This design was run with a modified .lib file in place of the original IHP SG13G2 PDK's. Gate delays, capacitances and power were changed (see the excerpt below), so these are not the results of the original IHP SG13G2. The PDK's .lef, .gds and wire RC files are unchanged.

## config.mk

```make
export PLATFORM = ihp-sg13g2
export DESIGN_NAME = counter_run_ctrl_flat
export DESIGN_NICKNAME = d
export VERILOG_FILES = /design/src/rtl/counter_run_ctrl_if.sv /design/src/rtl/counter_run_ctrl.sv /design/src/flat_wrapper.sv
export SDC_FILE = /design/constraint.sdc
export NUM_CORES = 1
export LEC_CHECK = 0
export BUFFER_PORTS_ARGS = -buffer_cell sg13g2_buf_2
export CELL_PAD_IN_SITES_DETAIL_PLACEMENT = 1
export CELL_PAD_IN_SITES_GLOBAL_PLACEMENT = 2
export CORE_UTILIZATION = 29
export DETAILED_ROUTE_END_ITERATION = 10
export GPL_ROUTABILITY_DRIVEN = 0
export HOLD_SLACK_MARGIN = 0.02
export LIB_FILES = /design/modified/sg13g2_stdcell_typ_1p20V_25C.lib
export PLACE_DENSITY_LB_ADDON = 0.1
export SLEW_MARGIN = 20
export SYNTH_ARGS = -nofsm -noshare
export SYNTH_HDL_FRONTEND = slang
export SYNTH_SLANG_ARGS = --single-unit
```

## constraint.sdc

```tcl
create_clock -name clk -period 0.9 [get_ports clk]
set_clock_uncertainty 0.15 [all_clocks]
set_input_delay 0.225 -clock clk [delete_from_list [all_inputs] [get_ports clk]]
set_output_delay 0.225 -clock clk [all_outputs]
set_load 0.03 [all_outputs]
```

## src/rtl/counter_run_ctrl_if.sv

```systemverilog
// Register bus between the run sequencer (master) and counter_top (slave).
// Plain strobe bus: no handshake, the slave answers reads combinationally.
interface counter_run_ctrl_if;
  logic        wr_en;
  logic        rd_en;
  logic [9:0]  addr;
  logic [31:0] wdata;
  logic [31:0] rdata;
  logic        overflow;

  modport master (
    output wr_en, rd_en, addr, wdata,
    input  rdata, overflow
  );

  modport slave (
    input  wr_en, rd_en, addr, wdata,
    output rdata, overflow
  );
endinterface

```

## src/rtl/counter_run_ctrl.sv

```systemverilog
// Timed count sequencer: clear, enable for run_len edges, stop, read STATUS; done at cycle N+4 after go.
// No backpressure: go is ignored while busy, abort is honoured only while counting.
module counter_run_ctrl #(
  parameter int         LEN_W     = 16,
  parameter logic [9:0] CTRL_ADDR = 10'h000,
  parameter logic [9:0] STAT_ADDR = 10'h004
) (
  input  logic             clk,
  input  logic             rst_n,
  input  logic             go,
  input  logic [LEN_W-1:0] run_len,
  input  logic             abort,
  output logic             busy,
  output logic             done,
  output logic [7:0]       result,
  output logic [7:0]       ovf_hits,
  output logic             aborted,
  counter_run_ctrl_if.master bus
);

  typedef enum logic [2:0] {
    S_IDLE,
    S_CLR,
    S_START,
    S_RUN,
    S_STOP,
    S_READ,
    S_DONE
  } state_t;

  localparam logic [31:0] CTRL_CLEAR = 32'h0000_0002;
  localparam logic [31:0] CTRL_EN    = 32'h0000_0001;
  localparam logic [31:0] CTRL_OFF   = 32'h0000_0000;

  state_t           state;
  logic [LEN_W-1:0] len_q;
  logic [LEN_W-1:0] cnt_q;
  logic             ovf_prev;
  logic             ovf_rise;
  logic             ovf_track;
  logic             unused_rdata_hi;

  assign unused_rdata_hi = ^bus.rdata[31:8];

  // Overflow edges only count while the counter is enabled or just stopped.
  assign ovf_track = (state == S_RUN) || (state == S_STOP) || (state == S_READ);
  assign ovf_rise  = bus.overflow && !ovf_prev;

  always_ff @(posedge clk or negedge rst_n) begin
    if (!rst_n) begin
      state    <= S_IDLE;
      len_q    <= '0;
      cnt_q    <= '0;
      ovf_prev <= 1'b0;
      ovf_hits <= 8'd0;
      result   <= 8'd0;
      aborted  <= 1'b0;
    end else begin
      ovf_prev <= bus.overflow;
      if (ovf_track && ovf_rise && (ovf_hits != 8'hFF)) begin
        ovf_hits <= ovf_hits + 8'd1;
      end

      case (state)
        S_IDLE: begin
          if (go) begin
            state    <= S_CLR;
            len_q    <= (run_len == '0) ? LEN_W'(1) : run_len;
            aborted  <= 1'b0;
            ovf_hits <= 8'd0;
            ovf_prev <= 1'b0;
          end
        end
        S_CLR: begin
          state <= S_START;
        end
        S_START: begin
          cnt_q <= len_q - LEN_W'(1);
          state <= (len_q == LEN_W'(1)) ? S_STOP : S_RUN;
        end
        S_RUN: begin
          cnt_q <= cnt_q - LEN_W'(1);
          if (abort) begin
            state   <= S_STOP;
            aborted <= 1'b1;
          end else if (cnt_q == LEN_W'(1)) begin
            state <= S_STOP;
          end
        end
        S_STOP: begin
          state <= S_READ;
        end
        S_READ: begin
          result <= bus.rdata[7:0];
          state  <= S_DONE;
        end
        S_DONE: begin
          state <= S_IDLE;
        end
        default: begin
          state <= S_IDLE;
        end
      endcase
    end
  end

  // Bus decoded straight from state so a reset idles it without waiting for an edge.
  always_comb begin
    busy      = (state != S_IDLE);
    done      = (state == S_DONE);
    bus.wr_en = 1'b0;
    bus.rd_en = 1'b0;
    bus.addr  = 10'h000;
    bus.wdata = 32'h0;
    case (state)
      S_CLR: begin
        bus.wr_en = 1'b1;
        bus.addr  = CTRL_ADDR;
        bus.wdata = CTRL_CLEAR;
      end
      S_START: begin
        bus.wr_en = 1'b1;
        bus.addr  = CTRL_ADDR;
        bus.wdata = CTRL_EN;
      end
      S_STOP: begin
        bus.wr_en = 1'b1;
        bus.addr  = CTRL_ADDR;
        bus.wdata = CTRL_OFF;
      end
      S_READ: begin
        bus.rd_en = 1'b1;
        bus.addr  = STAT_ADDR;
      end
      default: begin
        bus.wr_en = 1'b0;
      end
    endcase
  end

endmodule
```

## src/flat_wrapper.sv

```systemverilog
// flat-port wrapper written by rule: the top's interface ports become plain ports
module counter_run_ctrl_flat 
#(
  parameter int         LEN_W     = 16,
  parameter logic [9:0] CTRL_ADDR = 10'h000,
  parameter logic [9:0] STAT_ADDR = 10'h004
)
  (clk, rst_n, go, run_len, abort, busy, done, result, ovf_hits, aborted, bus_wr_en, bus_rd_en, bus_addr, bus_wdata, bus_rdata, bus_overflow);
  counter_run_ctrl_if bus_i ();
  input  logic clk;
  input  logic rst_n;
  input  logic go;
  input  logic [LEN_W-1:0] run_len;
  input  logic abort;
  output logic busy;
  output logic done;
  output logic [7:0] result;
  output logic [7:0] ovf_hits;
  output logic aborted;
  output wire logic [$bits(bus_i.wr_en)-1:0] bus_wr_en;
  output wire logic [$bits(bus_i.rd_en)-1:0] bus_rd_en;
  output wire logic [$bits(bus_i.addr)-1:0] bus_addr;
  output wire logic [$bits(bus_i.wdata)-1:0] bus_wdata;
  input wire logic [$bits(bus_i.rdata)-1:0] bus_rdata;
  input wire logic [$bits(bus_i.overflow)-1:0] bus_overflow;
  assign bus_wr_en = bus_i.wr_en;
  assign bus_rd_en = bus_i.rd_en;
  assign bus_addr = bus_i.addr;
  assign bus_wdata = bus_i.wdata;
  assign bus_i.rdata = bus_rdata;
  assign bus_i.overflow = bus_overflow;
  counter_run_ctrl #(.LEN_W(LEN_W), .CTRL_ADDR(CTRL_ADDR), .STAT_ADDR(STAT_ADDR)) u_core (.clk(clk), .rst_n(rst_n), .go(go), .run_len(run_len), .abort(abort), .busy(busy), .done(done), .result(result), .ovf_hits(ovf_hits), .aborted(aborted), .bus(bus_i));
endmodule
```

## ihp-sg13g2_excerpts/config.mk

```make
# Some lines of ihp-sg13g2/config.mk
# A value set with ?= is a default, which the design's own settings replace.
export DONT_USE_CELLS += \
sg13g2_lgcp_1 \
sg13g2_sighold \
sg13g2_slgcp_1 \
sg13g2_dfrbp_2
export IO_PLACER_V ?= Metal2
export IO_PLACER_H ?= Metal3
export MIN_ROUTING_LAYER    ?= Metal2
export MAX_ROUTING_LAYER    ?= Metal5
```

## ihp-sg13g2_excerpts/tech.lef

```lef
# Some lines of ihp-sg13g2/lef/sg13g2_tech.lef
LAYER Metal1
  TYPE ROUTING ;
  DIRECTION HORIZONTAL ;
  PITCH 0.42 ;
  WIDTH 0.16 ;
END Metal1
LAYER Metal2
  TYPE ROUTING ;
  DIRECTION VERTICAL ;
  PITCH 0.48 ;
  WIDTH 0.20 ;
END Metal2
LAYER Metal3
  TYPE ROUTING ;
  DIRECTION HORIZONTAL ;
  PITCH 0.42 ;
  WIDTH 0.20 ;
END Metal3
LAYER Metal4
  TYPE ROUTING ;
  DIRECTION VERTICAL ;
  PITCH 0.48 ;
  WIDTH 0.20 ;
END Metal4
LAYER Metal5
  TYPE ROUTING ;
  DIRECTION HORIZONTAL ;
  PITCH 0.42 ;
  WIDTH 0.20 ;
END Metal5
# Some lines of ihp-sg13g2/lef/sg13g2_stdcell.lef
SITE CoreSite
  CLASS CORE ;
  SIZE 0.48 BY 3.78 ;
END CoreSite
```

## ihp-sg13g2_excerpts/setRC.tcl

```tcl
# Some lines of ihp-sg13g2/setRC.tcl
# Resistance in kohm and capacitance in pF, per um of wire. Final timing uses extracted values instead.
set_layer_rc -layer Metal2 -resistance 2.53519E-03 -capacitance 1.69121E-04
set_layer_rc -layer Metal3 -resistance 1.54329E-03 -capacitance 1.82832E-04
set_layer_rc -layer Metal4 -resistance 6.31424E-04 -capacitance 1.66454E-04
set_layer_rc -layer Metal5 -resistance 6.84051E-04 -capacitance 8.57431E-05
set_wire_rc -signal -resistance 2.07259E-03 -capacitance 1.73072E-04
set_wire_rc -clock -resistance 2.48603E-03 -capacitance 1.44812E-04
```

## ihp-sg13g2_excerpts/modified/cells.lib

```liberty
/* modified .lib (not the original values) */
/* An excerpt, not the whole library; the values are the modified ones that the flow read. It holds,
   for a selection of cell families, the type with the most total area after synthesis of the first
   run. It also covers part of the worst setup path after synthesis of the first run. Delay tables
   are given for some arcs of that path, cut to the rows and columns near its slews and loads. The
   other tables are samples, cut to their first index points. Everything else is left out. */
/* /design/modified/sg13g2_stdcell_typ_1p20V_25C.lib (modified) */
library (sg13g2_stdcell_typ_1p20V_25C) {
  delay_model : table_lookup;
  capacitive_load_unit (1,pf);
  leakage_power_unit : "1pW";
  time_unit : "1ns";
  voltage_unit : "1V";
  nom_voltage : 1.2;
  power_lut_template (POWER_7x7ds1) {
    variable_1 : input_transition_time;
    variable_2 : total_output_net_capacitance;
  }
  lu_table_template (TIMING_DELAY_7x7ds1) {
    variable_1 : input_net_transition;
    variable_2 : total_output_net_capacitance;
  }
  power_lut_template (passive_POWER_7x1ds1) {
    variable_1 : input_transition_time;
  }
  cell (sg13g2_a221oi_1) {
    area : 14.5152;
    cell_leakage_power : 154.699;
    pin (Y) {
      direction : "output";
      function : "!((A1*A2)+(B1*B2)+C1)";
      max_capacitance : 0.3;
      timing () {
        related_pin : "A1";
        timing_sense : negative_unate;
        timing_type : combinational;
        cell_rise (TIMING_DELAY_7x7ds1) {
          index_1 ("0.0186, 0.0966, 0.174");
          index_2 ("0.001, 0.0234, 0.039");
          values ( \
            "0.085432, 0.24588, 0.355937", \
            "0.10811, 0.27024, 0.38057", \
            "0.123849, 0.288602, 0.399167" \
          );
        }
      }
    }
    pin (A1) {
      direction : "input";
      capacitance : 0.00320387;
    }
    pin (A2) {
      direction : "input";
      capacitance : 0.00324267;
    }
    pin (B1) {
      direction : "input";
      capacitance : 0.00315849;
    }
    pin (B2) {
      direction : "input";
      capacitance : 0.00326224;
    }
    pin (C1) {
      direction : "input";
      capacitance : 0.00308437;
    }
  }
  cell (sg13g2_and2_1) {
    area : 9.072;
    cell_leakage_power : 149.995;
    pin (X) {
      direction : "output";
      function : "(A*B)";
      max_capacitance : 0.3;
      timing () {
        related_pin : "A";
        timing_sense : positive_unate;
        timing_type : combinational;
        cell_rise (TIMING_DELAY_7x7ds1) {
          index_1 ("0.0186, 0.0966, 0.174");
          index_2 ("0.001, 0.0234");
          values ( \
            "0.0503861, 0.102662", \
            "0.0748503, 0.127866", \
            "0.0909044, 0.144548" \
          );
        }
      }
    }
    pin (A) {
      direction : "input";
      capacitance : 0.00261884;
    }
    pin (B) {
      direction : "input";
      capacitance : 0.0026122;
    }
  }
  cell (sg13g2_buf_1) {
    area : 7.2576;
    cell_leakage_power : 77.2219;
    pin (X) {
      direction : "output";
      function : "A";
      max_capacitance : 0.3;
      timing () {
        related_pin : "A";
        timing_sense : positive_unate;
        timing_type : combinational;
        cell_rise (TIMING_DELAY_7x7ds1) {
          index_1 ("0.0186, 0.0966, 0.174");
          index_2 ("0.0234, 0.039");
          values ( \
            "0.0864863, 0.119168", \
            "0.111921, 0.144656", \
            "0.128084, 0.160757" \
          );
        }
      }
      internal_power () {
        related_pin : "A";
        rise_power (POWER_7x7ds1) {
          index_1 ("0.0186, 0.0966, 0.174");
          index_2 ("0.001, 0.0234");
          values ( \
            "0.00754303, 0.00808423", \
            "0.00718483, 0.00762843", \
            "0.00723497, 0.00756039" \
          );
        }
      }
    }
    pin (A) {
      direction : "input";
      capacitance : 0.0028066;
    }
  }
  cell (sg13g2_buf_4) {
    area : 14.5152;
    pin (X) {
      direction : "output";
      function : "A";
      max_capacitance : 1.2;
      timing () {
        related_pin : "A";
        timing_sense : positive_unate;
        timing_type : combinational;
        cell_rise (TIMING_DELAY_7x7ds1) {
          index_1 ("0.0186, 0.0966");
          index_2 ("0.001, 0.0936");
          values ( \
            "0.053147, 0.109854", \
            "0.0844215, 0.142015" \
          );
        }
      }
    }
    pin (A) {
      direction : "input";
      capacitance : 0.00459067;
    }
  }
  cell (sg13g2_dfrbpq_1) {
    area : 48.9888;
    cell_leakage_power : 571.778;
    pin (Q) {
      direction : "output";
      function : "IQ";
      max_capacitance : 0.3;
      timing () {
        related_pin : "CLK";
        timing_sense : non_unate;
        timing_type : rising_edge;
        cell_rise (TIMING_DELAY_7x7ds1) {
          index_1 ("0.0186, 0.0966, 0.174");
          index_2 ("0.001, 0.0234");
          values ( \
            "0.118797, 0.168383", \
            "0.147351, 0.197374", \
            "0.16686, 0.21679" \
          );
        }
      }
    }
    pin (CLK) {
      direction : "input";
      capacitance : 0.00254811;
      internal_power () {
        rise_power (passive_POWER_7x1ds1) {
          index_1 ("0.0186, 0.0966, 0.174");
          values ( \
            "0.0146922, 0.0141785, 0.0142136" \
          );
        }
      }
    }
    pin (D) {
      direction : "input";
      capacitance : 0.00130605;
    }
    pin (RESET_B) {
      direction : "input";
      capacitance : 0.00467973;
    }
    ff (IQ,IQN) {
      clear : "RESET_B'";
      clocked_on : "CLK";
      next_state : "D";
    }
  }
  cell (sg13g2_inv_1) {
    area : 5.4432;
    cell_leakage_power : 39.692;
    pin (Y) {
      direction : "output";
      function : "!(A)";
      max_capacitance : 0.3;
      timing () {
        related_pin : "A";
        timing_sense : negative_unate;
        timing_type : combinational;
        cell_fall (TIMING_DELAY_7x7ds1) {
          index_1 ("0.0186, 0.0966, 0.174");
          index_2 ("0.0234, 0.039, 0.0648");
          values ( \
            "0.0533897, 0.0788899, 0.121009", \
            "0.087209, 0.115057, 0.158108", \
            "0.112402, 0.145167, 0.192295" \
          );
        }
      }
    }
    pin (A) {
      direction : "input";
      capacitance : 0.00301082;
    }
  }
  cell (sg13g2_mux2_1) {
    area : 18.144;
    cell_leakage_power : 270.973;
    pin (X) {
      direction : "output";
      function : "(!S*A0)+(S*A1)";
      max_capacitance : 0.3;
      timing () {
        related_pin : "A0";
        timing_sense : positive_unate;
        timing_type : combinational;
        cell_rise (TIMING_DELAY_7x7ds1) {
          index_1 ("0.0186, 0.0966");
          index_2 ("0.001, 0.0234, 0.039");
          values ( \
            "0.055989, 0.106037, 0.137495", \
            "0.081157, 0.13144, 0.162967" \
          );
        }
      }
      internal_power () {
        related_pin : "S";
        rise_power (POWER_7x7ds1) {
          index_1 ("0.0186, 0.0966, 0.174");
          index_2 ("0.001, 0.0234");
          values ( \
            "0.00735218, 0.00766047", \
            "0.0072782, 0.00757085", \
            "0.00725293, 0.00748823" \
          );
        }
      }
    }
    pin (A0) {
      direction : "input";
      capacitance : 0.00328105;
    }
    pin (A1) {
      direction : "input";
      capacitance : 0.00340384;
    }
    pin (S) {
      direction : "input";
      capacitance : 0.00595937;
    }
  }
  cell (sg13g2_nand2_1) {
    area : 7.2576;
    pin (Y) {
      direction : "output";
      function : "!(A*B)";
      max_capacitance : 0.3;
      timing () {
        related_pin : "B";
        timing_sense : negative_unate;
        timing_type : combinational;
        cell_fall (TIMING_DELAY_7x7ds1) {
          index_1 ("0.0186, 0.0966, 0.174");
          index_2 ("0.001, 0.0234");
          values ( \
            "0.0294512, 0.107667", \
            "0.0501433, 0.13865", \
            "0.0621358, 0.164942" \
          );
        }
      }
    }
    pin (A) {
      direction : "input";
      capacitance : 0.00294365;
    }
    pin (B) {
      direction : "input";
      capacitance : 0.00303768;
    }
  }
  cell (sg13g2_nand3_1) {
    area : 9.072;
    cell_leakage_power : 54.0546;
    pin (Y) {
      direction : "output";
      function : "!(A*B*C)";
      max_capacitance : 0.3;
    }
    pin (A) {
      direction : "input";
      capacitance : 0.00293737;
    }
    pin (B) {
      direction : "input";
      capacitance : 0.00306968;
    }
    pin (C) {
      direction : "input";
      capacitance : 0.00303875;
    }
  }
  cell (sg13g2_nor2_1) {
    area : 7.2576;
    cell_leakage_power : 52.2418;
    pin (Y) {
      direction : "output";
      function : "!(A+B)";
      max_capacitance : 0.3;
      timing () {
        related_pin : "A";
        timing_sense : negative_unate;
        timing_type : combinational;
        cell_rise (TIMING_DELAY_7x7ds1) {
          index_1 ("0.0186, 0.0966, 0.174");
          index_2 ("0.001, 0.0234, 0.039");
          values ( \
            "0.0327194, 0.134875, 0.204903", \
            "0.0511763, 0.159151, 0.229414", \
            "0.061205, 0.180333, 0.251492" \
          );
        }
      }
    }
    pin (A) {
      direction : "input";
      capacitance : 0.00374004;
    }
    pin (B) {
      direction : "input";
      capacitance : 0.00359044;
    }
  }
  cell (sg13g2_o21ai_1) {
    area : 9.072;
    cell_leakage_power : 83.5824;
    pin (Y) {
      direction : "output";
      function : "!((A1+A2)*B1)";
      max_capacitance : 0.3;
      timing () {
        related_pin : "A1";
        timing_sense : negative_unate;
        timing_type : combinational;
        cell_rise (TIMING_DELAY_7x7ds1) {
          index_1 ("0.0186, 0.0966");
          index_2 ("0.001, 0.0234, 0.039");
          values ( \
            "0.0574837, 0.192319, 0.284646", \
            "0.0819995, 0.220188, 0.312758" \
          );
        }
      }
    }
    pin (A1) {
      direction : "input";
      capacitance : 0.00441673;
    }
    pin (A2) {
      direction : "input";
      capacitance : 0.00437619;
    }
    pin (B1) {
      direction : "input";
      capacitance : 0.00420462;
    }
  }
  cell (sg13g2_or4_1) {
    area : 14.5152;
    cell_leakage_power : 75.7065;
    pin (X) {
      direction : "output";
      function : "(A+B+C+D)";
      max_capacitance : 0.3;
      timing () {
        related_pin : "A";
        timing_sense : positive_unate;
        timing_type : combinational;
        cell_rise (TIMING_DELAY_7x7ds1) {
          index_1 ("0.0186, 0.0966, 0.174");
          index_2 ("0.001, 0.0234, 0.039");
          values ( \
            "0.041881, 0.0850584, 0.112453", \
            "0.0685906, 0.111673, 0.139077", \
            "0.0870474, 0.130896, 0.1582" \
          );
        }
      }
    }
    pin (A) {
      direction : "input";
      capacitance : 0.00256197;
    }
    pin (B) {
      direction : "input";
      capacitance : 0.00247218;
    }
    pin (C) {
      direction : "input";
      capacitance : 0.00243975;
    }
    pin (D) {
      direction : "input";
      capacitance : 0.00235847;
    }
  }
  cell (sg13g2_tielo) {
    area : 7.2576;
    cell_leakage_power : 51.4847;
    pin (L_LO) {
      direction : "output";
      function : "0";
    }
  }
  cell (sg13g2_xnor2_1) {
    area : 14.5152;
    cell_leakage_power : 153.866;
    pin (Y) {
      direction : "output";
      function : "!(A^B)";
      max_capacitance : 0.3;
      timing () {
        related_pin : "A";
        timing_sense : non_unate;
        timing_type : combinational;
        cell_rise (TIMING_DELAY_7x7ds1) {
          index_1 ("0.0186, 0.0966, 0.174");
          index_2 ("0.001, 0.0234");
          values ( \
            "0.056028, 0.192007", \
            "0.0843959, 0.22514", \
            "0.102019, 0.253758" \
          );
        }
      }
    }
    pin (A) {
      direction : "input";
      capacitance : 0.00517205;
    }
    pin (B) {
      direction : "input";
      capacitance : 0.00468125;
    }
  }
}
```

The following results are with the modified .lib, not the original.
# After elaboration in Yosys (flattened, before gate mapping)
# Index checks and enable logic that the tools add are counted.
[op_classes]
reduce_logical = 15
addsub = 3
eq_ne = 12
mux = 19
[ops]
columns = ["op", "n"]
rows = [
  ["16-bit by 1-bit == test with 1-bit output, second input constant", 2],
  ["16-bit case mux with 2 select lines", 1],
  ["16-bit by 1-bit subtractor with 16-bit output, second input constant", 2],
  ["8-bit 2-to-1 mux", 3],
  ["3-bit case mux with 6 select lines", 1],
  ["16-bit logical NOT", 1],
  ["16-bit 2-to-1 mux", 1],
  ["3-bit 2-to-1 mux", 5],
  ["3-bit == test, second input constant", 3],
  ["8-bit by 1-bit adder with 8-bit output, second input constant", 1],
  ["8-bit != test, second input constant", 1],
  ["3-bit by 2-bit == test with 1-bit output, second input constant", 2],
  ["1-bit 2-to-1 mux", 6],
  ["2-bit != test, second input constant", 2],
  ["2-bit case mux with 2 select lines", 1],
  ["2-bit AND reduction", 2],
  ["2-bit nonzero test", 2],
  ["3-bit by 1-bit == test with 1-bit output, second input constant", 1],
  ["1-bit logical AND", 3],
  ["3-bit logical NOT", 1],
  ["3-bit != test, second input constant", 1],
  ["3-bit AND reduction", 1],
  ["3-bit nonzero test", 1],
  ["3-bit OR reduction", 1],
  ["3 further kinds", 4],
]
[word_totals]
out_inout_bits = 63
wordCells = 56
in_bits = 53
reg_bits = 53

# Logic depth before layout (Yosys ltp)
# Gate-level depths: netlist of the first run.
[depth]
ltp_word = 8
depth_mapped = 8
ltp_nobuf = 5

# Worst setup path after synthesis of the first run
# Ideal clock, no wire load.
[synth_timing]
path_kind = "flip-flop to output port"
from = "register u_core.state[0]"
to = "output bus_addr[2]"
n_path_buf = 3
setup_slack_ns = -0.237
arrival_ns = 0.762
path_stages_with_launch = 8
required_ns = 0.525
cell_sequence = "dfrbpq_1 > buf_4 > inv_1 > nor2_1 > nand2_1 > buf_2 > inv_1 > buf_1"
[synth_via]
elab_chain_cells = 2
[synth_rtl]
columns = ["element", "line_no", "text"]
rows = [
  ["from (decl)", "counter_run_ctrl.sv:35", "state_t state;"],
  ["from (signal assigned)", "counter_run_ctrl.sv:79", "state <= (len_q == LEN_W'(1)) ? S_STOP : S_RUN;"],
  ["3-bit == test", "counter_run_ctrl.sv:115", "case (state)"],
  ["3-bit 2-to-1 mux", "counter_run_ctrl.sv:115", ""],
  ["to (decl)", "flat_wrapper.sv:22", "output wire logic [$bits(bus_i.addr)-1:0] bus_addr;"],
]
# No other way between the ends.

# Worst setup path in the final report of the first run
[layout_timing]
from = "register u_core.state[1]"
to = "output bus_wr_en"
[layout_via]
elab_chain_cells = 3
word_cells_on_any_way = 5
cone_classes = "3 x eq/ne; 1 x mux; 1 x reduce/logical"
[layout_rtl]
columns = ["element", "line_no", "text"]
rows = [
  ["3-bit by 1-bit == test with 1-bit output (tied with other cells)", "counter_run_ctrl.sv:115", ""],
  ["3-bit OR reduction (no line) *", "n/a", ""],
  ["1-bit 2-to-1 mux *", "counter_run_ctrl.sv:115", ""],
  ["to (decl)", "flat_wrapper.sv:20", "output wire logic [$bits(bus_i.wr_en)-1:0] bus_wr_en;"],
]
# Every way passes the cells marked *; elsewhere a longest branch is shown, timed or not.

# Use of the excerpt's cells after synthesis of the first run
[synth_cell_usage]
columns = ["cell", "n", "total_area_um2"]
rows = [
  ["dfrbpq_1", 53, 2596.4],
  ["mux2_1", 26, 471.7],
  ["buf_1", 44, 319.3],
  ["o21ai_1", 30, 272.2],
  ["nor2_1", 21, 152.4],
  ["a221oi_1", 9, 130.6],
  ["nand3_1", 14, 127.0],
  ["xnor2_1", 8, 116.1],
  ["nand2_1", 13, 94.3],
  ["and2_1", 9, 81.6],
  ["or4_1", 4, 58.1],
  ["inv_1", 9, 49.0],
  ["buf_4", 3, 43.5],
  ["tielo", 1, 7.3],
  ["other types (19)", 91, 1008.7],
  ["all cells", 335, 5528.4],
]

# Worst setup path after synthesis of the first run, arc by arc
# Ideal clock, no wire load.
[synth_launch]
path_kind = "flip-flop to output port"
launch_clock_arrival_ns = 0.0000
[synth_path_arcs]
columns = ["cell", "pins", "edges", "input_transition_ns", "load_pF", "arc_delay_ns"]
rows = [
  ["dfrbpq_1", "CLK -> Q", "rise -> rise", 0.0000, 0.0048, 0.1204],
  ["buf_4", "A -> X", "rise -> rise", 0.0241, 0.0329, 0.0749],
  ["inv_1", "A -> Y", "rise -> fall", 0.0372, 0.0374, 0.0849],
  ["nor2_1", "A -> Y", "fall -> rise", 0.0883, 0.0106, 0.0953],
  ["nand2_1", "B -> Y", "rise -> fall", 0.0864, 0.0032, 0.0560],
  ["buf_2", "A -> X", "fall -> fall", 0.0377, 0.0502, 0.1017],
  ["inv_1", "A -> Y", "fall -> rise", 0.0653, 0.0328, 0.1015],
  ["buf_1", "A -> X", "rise -> rise", 0.1055, 0.0300, 0.1276],
]
[synth_path_end]
arrival_ns = 0.7622
required_ns = 0.5250
setup_slack_ns = -0.2372

The following results are with the modified .lib, not the original.
==> metrics, run 1 <==
clock sink count=53; CP max-delay cell=dfrbpq_2; H-tree Lvls=3; cell chain of the critical path=buf_8 > nor2b_2 > o21ai_1 > o21ai_1 > buf_2; first-pass GRT wire length=21400 µm; GRT Util Overall=6.25%; gr ovfl total=0; Post-Route Setup TNS=-3380 ps; dpl ws=-162 ps; vias per cell=5.31; total CTS buffers=9; post-synthesis sequential area ratio=47.0%; Metal3 WL post-DR=5870 µm; worst-path maximum fanout=4; number of max-slew violations in the final report=0; failing checks=negative setup slack; CP peak stage delay=160 ps; DPL Wire Length=11000 µm; Tot Pwr=0.0146 W; # Taps=0; Area Overhead vs Synth=46.7%; Routed Metal4 length=38 µm; top post-synthesis cells by area=dfrbpq_1 47%, mux2_1 8.5%, buf_1 5.8%, o21ai_1 4.9%, nor2_1 2.8%; Die H=173 µm; Antenna Nets Post-Route=0; Max Cap Viol=0; register bit total from synthesis=53; FMAX=933 MHz; distinct cell type count after synthesis=33; Setup violations, final=33; crit path kind=reg -> out; CP Capture Type=output pin; via count=2902; TritonRoute pass-1 iters=4; RSZ-0062 raised after global routing=true; cell taking the most area after synthesis=dfrbpq_1; clock-pin slew of the registers on the worst-case setup and hold paths=40 ps; Worst EP arrival=700 ps; worst setup margin=-171 ps; Final Cell Area=8110 µm²; Synth Area per Inst=16.5 µm²; post-route minimum period=1070 ps; Synth top area share=47.0%; ys flop type=dfrbpq_1; Initial DRC Count=94; synthesized area=5530 µm²; PortBufs=52; Power Dens Cells=1800 nW/µm²; core area=18700 µm²; number of fill cells in the layout=1320; pins over their fanout limit=0; Skew-Pair Late Insertion Delay=180 ps; Chip Width=173 µm; Avg WL per Cell=25.4 µm; CTS Buffer Depth=2; n_diodes=0; Metal2 Wirelength=7970 µm; largest net degree at the start of global routing=9; Synth Instances=335; final worst path period share=119%; Yosys warning count=1; Startpoint Class=flop; final hold vios=0; Final nets=596; Hold Path Class=in -> reg; total routed wirelength=13900 µm; Most common cell on crit path=o21ai_1; Post-DP Area=7040 µm²; CTS Root Cell=buf_4; worst-margin pin slew=187 ps; Rows=36; CTS tree=built; vias in the first global route=3175; Required @ worst endpoint=520 ps; antenna violations before repair=0; die area=30000 µm²; DR DRC count=0; share of cells above drive strength 1=31.6%; Static Leak=595 nW; initial core utilization=29.5%; relative slew slack=92.5%; Ports=116; status=complete, but fails checks; worst vdd ir=18.0 mV
cell families after synthesis:
kind of cell / count (synthesis) / synth area share, %
and+or+nand+nor: 125 / 22.1
other: 1 / 0.131
muxes: 27 / 8.89
DFF: 53 / 47.0
xor gates and xnor gates: 13 / 3.41
AOI/OAI and AO/OA: 55 / 10.2
buffers and inverters: 61 / 8.27
power breakdown:
group          switching (W)  internal (W)
Clock               0.000533      0.000588
Sequential          0.000503       0.00628
Combinational        0.00299       0.00370
stage by stage:
step	hold WS (ps)	util [%]	std cells
3_3_place_gp	63.7	37.6	497
2_1_floorplan	80.7	-	373
3_5_place_dp	66.2	37.6	497
4_1_cts	20.2	40.8	526
5_1_grt	19.2	43.3	547
6_report	36.4	43.3	547
synthesized netlist by cell type (9+ instances only):
cell	number
mux2_1	26
o21ai_1	30
nand2_1	13
inv_1	9
nand2b_1	9
and2_1	9
nand4_1	11
nor2b_1	11
dfrbpq_1	53
nand3_1	14
buf_1	44
a221oi_1	9
nor2_1	21
a21oi_1	11
timing repair:
action / in CTS / in global routing
hold endpoints to repair: 0 / 7
setup buffers: 14 / 17
pin swaps: 28 / 25
endpoints found under the setup margin: 50 / 63
hold buffers: 0 / 7
resized for setup: 52 / 45
routing by layer:
| metal | part of all wire, % | track usage [%] | vias to the layer above |
|---|---|---|---|
| Metal5 | 0 | 0 | - |
| Metal4 | 0.27 | 0 | 0 |
| Metal3 | 42 | 9.39 | 8 |
| Metal2 | 57 | 16.4 | 1307 |
| Metal1 | - | - | 1587 |
path summary, 6_finish.rpt:
kind / from / to / slack (ps) / cells past startpoint
setup reg to reg: u_core.cnt_q[7]$_DFFE_PN0P_ / u_core.cnt_q[15]$_DFFE_PN0P_ / -160 / 8
hold reg to reg: u_core.aborted$_DFFE_PN0P_ / u_core.aborted$_DFFE_PN0P_ / 80 / 2
hold / removal: bus_rdata[2] / u_core.result[2]$_DFFE_PN0P_ / 40 / 2
setup / recovery: u_core.state[1]$_DFFE_PN0P_ / bus_wr_en / -170 / 5
min in group asynchronous: rst_n / u_core.state[1]$_DFFE_PN0P_ / 90 / 1
max in group asynchronous: rst_n / u_core.cnt_q[14]$_DFFE_PN0P_ / 280 / 2
cell type report:
type | count | area, µm² | area share [%]
Tie cell | 39 | 283 | 3.49
Multi-Input combinational cell | 220 | 2590 | 31.9
Sequential cell | 53 | 2630 | 32.5
Clock buffer | 15 | 174 | 2.15
Inverter | 9 | 72.6 | 0.895
Timing Repair Buffer | 211 | 2360 | 29.1
flip-flops by register name, indices dropped and copies added (netlist names):
name,count
u_core.state,3
u_core.result,8
u_core.aborted,1
u_core.ovf_hits,8
u_core.len_q,16
u_core.cnt_q,16
u_core.ovf_prev,1
layout by cell type, fill, tap and decap left out, types with 11 or more instances in the layout:
cell      instances
buf_1            98
buf_2            68
buf_4            22
buf_8            29
dfrbpq_1         33
dfrbpq_2         20
mux2_1           26
nand3_1          14
nand4_1          11
nor2_1           16
o21ai_1          30
tielo            39
critical path, delay by kind of cell, from the launching register on:
| kind | cells | cell delay [ps] |
|---|---|---|
| and+or+nand+nor | 1 | 60 |
| DFF | 1 | 160 |
| AOI/OAI and AO/OA | 2 | 140 |
| buffers and inverters | 2 | 150 |
No activity file was read; power rests on OpenSTA's default activity.
==> run 2, diff against run 1 <==
BUFFER_PORTS_ARGS = -buffer_cell sg13g2_buf_4   (was -buffer_cell sg13g2_buf_2)
The following results are with the modified .lib, not the original.
==> run 2 against run 1 <==
Against the previous run: the flow still finishes with violations (negative setup slack); wire length fell by 2.5%; global-route usage fell by 0.12 points; sequential share of layout area fell by 0.27 points; count of clock-buffer cells in the layout rose by 1; setup slack got worse by 5.2 ps; combinational power fell by 3.9%; fmax fell by 0.48%; worst hold slack improved by 3.3 ps; critical path type unchanged; critical endpoint unchanged.
==> metrics, run 2 (synthesis gave the netlist of run 1 again) <==
final hold vios=0 (unchanged); Final nets=587 (-1.5%); largest net degree at the start of global routing=9 (unchanged); RSZ-0062 raised after global routing=true; initial core utilization=29.5% (unchanged); clock-pin slew of the registers on the worst-case setup and hold paths=40 ps (about the same); post-route minimum period=1080 ps (+5.21 ps); Antenna Nets Post-Route=0 (unchanged); Die H=173 µm (unchanged); worst vdd ir=28.9 mV (+61%); total routed wirelength=13500 µm (-2.5%); FF-to-FF setup slack=-140 ps (+20 ps); Setup violations, final=33 (unchanged); FMAX=929 MHz (-0.48%); TritonRoute pass-1 iters=4 (unchanged); final worst path period share=120% (+0.58 points); total CTS buffers=9 (unchanged); failing checks=negative setup slack; Routed Metal4 length=182 µm (+380%); clock sink count=53 (unchanged); CTS Buffer Depth=2 (unchanged); relative slew slack=92.7% (+0.19 points); Post-DP Area=7250 µm² (+3.0%); Ports=116 (unchanged); DR DRC count=0 (unchanged); Post-Route Setup TNS=-2720 ps (+657 ps); number of max-slew violations in the final report=0 (unchanged); share of cells above drive strength 1=28.4% (-3.2 points); PortBufs=52 (unchanged); Initial DRC Count=89 (-5.3%); Metal3 WL post-DR=5750 µm (-2.0%); worst r2r src=u_core.len_q[6]$_DFFE_PN0P_; core area=18700 µm² (unchanged); worst-margin pin slew=182 ps (-4.89 ps); Static Leak=589 nW (-1.1%); antenna violations before repair=0 (unchanged); gr ovfl total=0 (unchanged); commonest non-fill, non-tap cells in the layout=104 x buf_1, 63 x buf_4, 39 x tielo; n_diodes=0 (unchanged); Skew-Pair Late Insertion Delay=180 ps (about the same); Worst EP arrival=700 ps (about the same); Avg WL per Cell=25.1 µm (-1.0%); Rows=36 (unchanged); Post-Layout Cell Count=539 (-1.5%); status=complete, but fails checks; Power Dens Cells=1760 nW/µm² (-2.3%); CP Capture Type=output pin; Metal2 Wirelength=7600 µm (-4.6%); worst setup margin=-177 ps (-5.21 ps); die area=30000 µm² (unchanged); # Taps=0 (unchanged); GRT Util Overall=6.13% (-0.12 points); worst-path maximum fanout=5 (+1); Tot Pwr=0.0144 W (-1.6%); Max Cap Viol=0 (unchanged); pins over their fanout limit=0 (unchanged); Startpoint Class=flop; H-tree Lvls=3 (unchanged); biggest regs=u_core.cnt_q: 16 flops, u_core.len_q: 16 flops; DPL Wire Length=10900 µm (-0.49%); Final Cell Area=8160 µm² (+0.63%); CTS Root Cell=buf_4; most common cell after layout, fill and taps aside=buf_1; crit path kind=reg -> out; worst reg2reg path endpoint=u_core.state[1]$_DFFE_PN0P_; dpl ws=-139 ps (+23.1 ps); CTS tree=built; dpl cells=495 (-0.40%); crit path from=u_core.state[1]$_DFFE_PN0P_; vias per cell=5.37 (+1.3%); Required @ worst endpoint=520 ps (about the same); Hold Path Class=in -> reg; via count=2897 (-0.17%); Area Overhead vs Synth=47.7%; crit path capture=bus_wr_en; Chip Width=173 µm (unchanged); vias in the first global route=3155 (-0.63%); first-pass GRT wire length=21100 µm (-1.1%); Reg2Reg Depth=6 (-2)
run 2: layer usage:
| layer | up-vias | track usage, % | part of all wire, % |
|---|---|---|---|
| Metal3 | 33 | 9.50 | 42 |
| Metal5 | - | 0 | 0 |
| Metal4 | 0 | 0.195 | 1.3 |
| Metal1 | 1571 | - | - |
| Metal2 | 1293 | 15.5 | 56 |
run 2: layout make-up:
class | count | area (µm²)
repair buffers | 202 | 2410
clock buffers | 16 | 181
fillers | 1321 | 10600
tie cells | 39 | 283
flip-flops and latches | 53 | 2630
multi-input cells | 220 | 2590
inverters | 9 | 65.3
run 2: metrics by stage:
stage | hold WS, ps | utilization (%)
finish | 39.8 | 43.5
global route | 18.6 | 43.5
CTS | 20.8 | 41.3
detailed placement | 71.3 | 38.7
global placement | 66.9 | 38.7
floorplan | 80.7 | -
run 2: how the worst min path moves through the flow:
stage / endpoint / cells past startpoint / start / slack, ps
after detailed placement: u_core.aborted$_DFFE_PN0P_ / 2 / u_core.aborted$_DFFE_PN0P_ / 70
after floorplan: u_core.cnt_q[15]$_DFFE_PN0P_ / 2 / u_core.cnt_q[15]$_DFFE_PN0P_ / 80
final: u_core.len_q[8]$_DFFE_PN0P_ / 2 / run_len[8] / 40
after global placement: u_core.aborted$_DFFE_PN0P_ / 2 / u_core.aborted$_DFFE_PN0P_ / 70
after CTS: u_core.result[6]$_DFFE_PN0P_ / 2 / bus_rdata[6] / 20
after global routing: u_core.len_q[8]$_DFFE_PN0P_ / 2 / run_len[8] / 20
run 2: worst max-delay path, cell delays in order, from the launching register on:
cell      delay, ps
dfrbpq_2        160
buf_2            70
nor2_2           60
o21ai_1          70
o21ai_1          50
buf_4           110
run 2: power breakdown:
group / internal [W] / total [W] / switching, W
Clock: 0.000604 / 0.00114 / 0.000532
Combinational: 0.00354 / 0.00643 / 0.00289
Sequential: 0.00627 / 0.00678 / 0.000515
Total: 0.0104 / 0.0144 / 0.00394
run 2: what timing repair did:
action                                  4_1_cts  5_1_grt
setup buffers                                11        6
endpoints found under the setup margin       54       64
pin swaps                                    21       26
endpoints found under the hold margin         5        6
hold buffers                                  5        6
resized for setup                            25       40
==> run 3, diff against run 2 <==
PLACE_DENSITY = 0.88   (was unset)
PLACE_DENSITY_LB_ADDON = unset   (was 0.1)
The following results are with the modified .lib, not the original.
==> run 3 against run 2 <==
Against the previous run: the flow still finishes with violations (negative setup slack); via count is 6.1% higher; critical path depth is 1 higher; non-clock buffer count is 2 lower; count of clock-buffer cells in the layout stayed put; sequential share of layout area hardly changed; first-iteration DRC count is 94% higher; register-to-register slack worse by 50 ps; sequential cell count stayed put; total power is 1.7% higher; fmax is 4.6% lower; utilization hardly changed; critical path type unchanged; largest cell class unchanged.
==> metrics, run 3 (synthesis gave the netlist of run 1 again) <==
Ports=116 (unchanged); CTS Root Cell=buf_4; Startpoint Class=flop; GRT Util Overall=6.30% (+0.17 points); Avg WL per Cell=28.1 µm (+12%); Initial DRC Count=173 (+94%); Rows=36 (unchanged); number of max-slew violations in the final report=0 (unchanged); Power Dens Cells=1790 nW/µm² (+1.5%); Hold Path Class=in -> reg; Setup violations, final=48 (+45%); Reg2Reg Depth=6 (unchanged); worst vdd ir=32.6 mV (+13%); Area Overhead vs Synth=47.8%; most common cell after layout, fill and taps aside=buf_1; hold path cells=2 (unchanged); Hold WS=37.0 ps (-2.78 ps); vias per cell=5.72 (+6.5%); Max Cap Viol=0 (unchanged); cell chain of the critical path=buf_1 > buf_1 > nor2b_2 > o21ai_1 > o21ai_1 > buf_4; # Taps=0 (unchanged); final worst path period share=125% (+5.8 points); Static Leak=584 nW (-0.79%); Critical Path Stages=6 (+1); clock sink count=53 (unchanged); biggest regs=u_core.cnt_q: 16 flops, u_core.len_q: 16 flops; vias in the first global route=3220 (+2.1%); largest net degree at the start of global routing=9 (unchanged); Switch Pwr=0.00418 W (+6.2%); total routed wirelength=15100 µm (+11%); CP max-delay cell=dfrbpq_2; delay-heaviest family, CP=buffers and inverters; DPL Wire Length=10800 µm (-1.5%); antenna violations before repair=0 (unchanged); TritonRoute pass-1 iters=4 (unchanged); CTS tree=built; Required @ worst endpoint=520 ps (about the same); CP Buf/Inv Count=3 (+1); crit path kind=reg -> out; Final nets=585 (-0.34%); gr ovfl total=0 (unchanged); initial core utilization=29.5% (unchanged); clock network fraction of total power=8.1% (+0.2 points); relative slew slack=91.0% (-1.8 points); FMAX=886 MHz (-4.6%); total CTS buffers=9 (unchanged); worst setup margin=-229 ps (-52.5 ps); commonest non-fill, non-tap cells in the layout=95 x buf_1, 62 x buf_4, 39 x tielo; Chip Width=173 µm (unchanged); die area=30000 µm² (unchanged); via count=3073 (+6.1%); Skew-Pair Late Insertion Delay=190 ps (about the same); sequential share of power=46.9% (-0.4 points); failing checks=negative setup slack; Worst EP arrival=750 ps (+50 ps); post-route minimum period=1130 ps (+52.5 ps); CP peak stage delay=160 ps (about the same); status=complete, but fails checks; Tot Pwr=0.0146 W (+1.7%); first-pass GRT wire length=21900 µm (+3.5%); H-tree Lvls=3 (unchanged); pins over their fanout limit=0 (unchanged); dpl cells=483 (-2.4%); share of cells above drive strength 1=29.8% (+1.4 points); Final Cell Area=8170 µm² (+0.11%); Post-DP Area=7190 µm² (-0.83%); CTS Buffer Depth=2 (unchanged); Post-Layout Cell Count=537 (-0.37%); CP Capture Type=output pin; core area=18700 µm² (unchanged); Die H=173 µm (unchanged); clock-pin slew of the registers on the worst-case setup and hold paths=40 ps (about the same); worst-margin pin slew=227 ps (+44.9 ps); final hold vios=0 (unchanged); PortBufs=52 (unchanged); Comb power frac=44.9% (about the same); Antenna Nets Post-Route=0 (unchanged); worst-path maximum fanout=4 (-1); RSZ-0062 raised after global routing=true; Int Pwr=0.0104 W (about the same); DR DRC count=0 (unchanged); switch share=28.7% (+1.2 points); n_diodes=0 (unchanged)
run 3: layout make-up:
type / count / area (µm²)
fill: 1304 / 10600
sequential: 53 / 2630
multi-input combinational: 220 / 2600
timing repair buffer: 200 / 2410
tie: 39 / 283
clock buffer: 16 / 181
inverter: 9 / 61.7
run 3: worst paths after layout:
path                                        startpoint                           end  slack, ps
setup reg to reg           u_core.len_q[4]$_DFFE_PN0P_   u_core.state[1]$_DFFE_PN0P_       -190
setup / recovery           u_core.state[0]$_DFFE_PN0P_                     bus_wr_en       -230
hold reg to reg             u_core.aborted$_DFFE_PN0P_    u_core.aborted$_DFFE_PN0P_         90
min in group asynchronous                        rst_n     u_core.ovf_prev$_DFF_PN0_         70
max in group asynchronous                        rst_n  u_core.result[4]$_DFFE_PN0P_        330
hold / removal                             run_len[13]  u_core.len_q[13]$_DFFE_PN0P_         40
run 3: through the flow:
stage	worst slack, ps	util, %	TNS [ps]
6_report	-229	43.6	-4660
5_1_grt	-264	43.6	-7030
4_1_cts	-189	41.0	-2980
3_5_place_dp	-166	38.4	-3130
3_3_place_gp	-128	38.4	-1860
2_1_floorplan	-70.0	-	-427
run 3: per-layer routing:
metal	wire, µm	track usage [%]
Metal2	9180	17.2
Metal4	371	0.255
Metal3	5520	8.77
Metal5	0	0
run 3: what timing repair did:
action,in CTS,in global routing
endpoints found under the setup margin,58,63
pin swaps,32,29
setup buffers,17,16
cloned,0,0
endpoints found under the hold margin,3,11
resized for setup,27,47
hold buffers,3,11
run 3: power by group through the flow:
stage	sequential (W)	combinational, W	clock, W
3_5_place_dp	0.00685	0.00525	0
5_1_grt	0.00693	0.00703	0.00131
3_3_place_gp	0.00680	0.00510	0
2_1_floorplan	0.00717	0.00273	0
4_1_cts	0.00681	0.00570	0.00121
6_report	0.00685	0.00655	0.00119
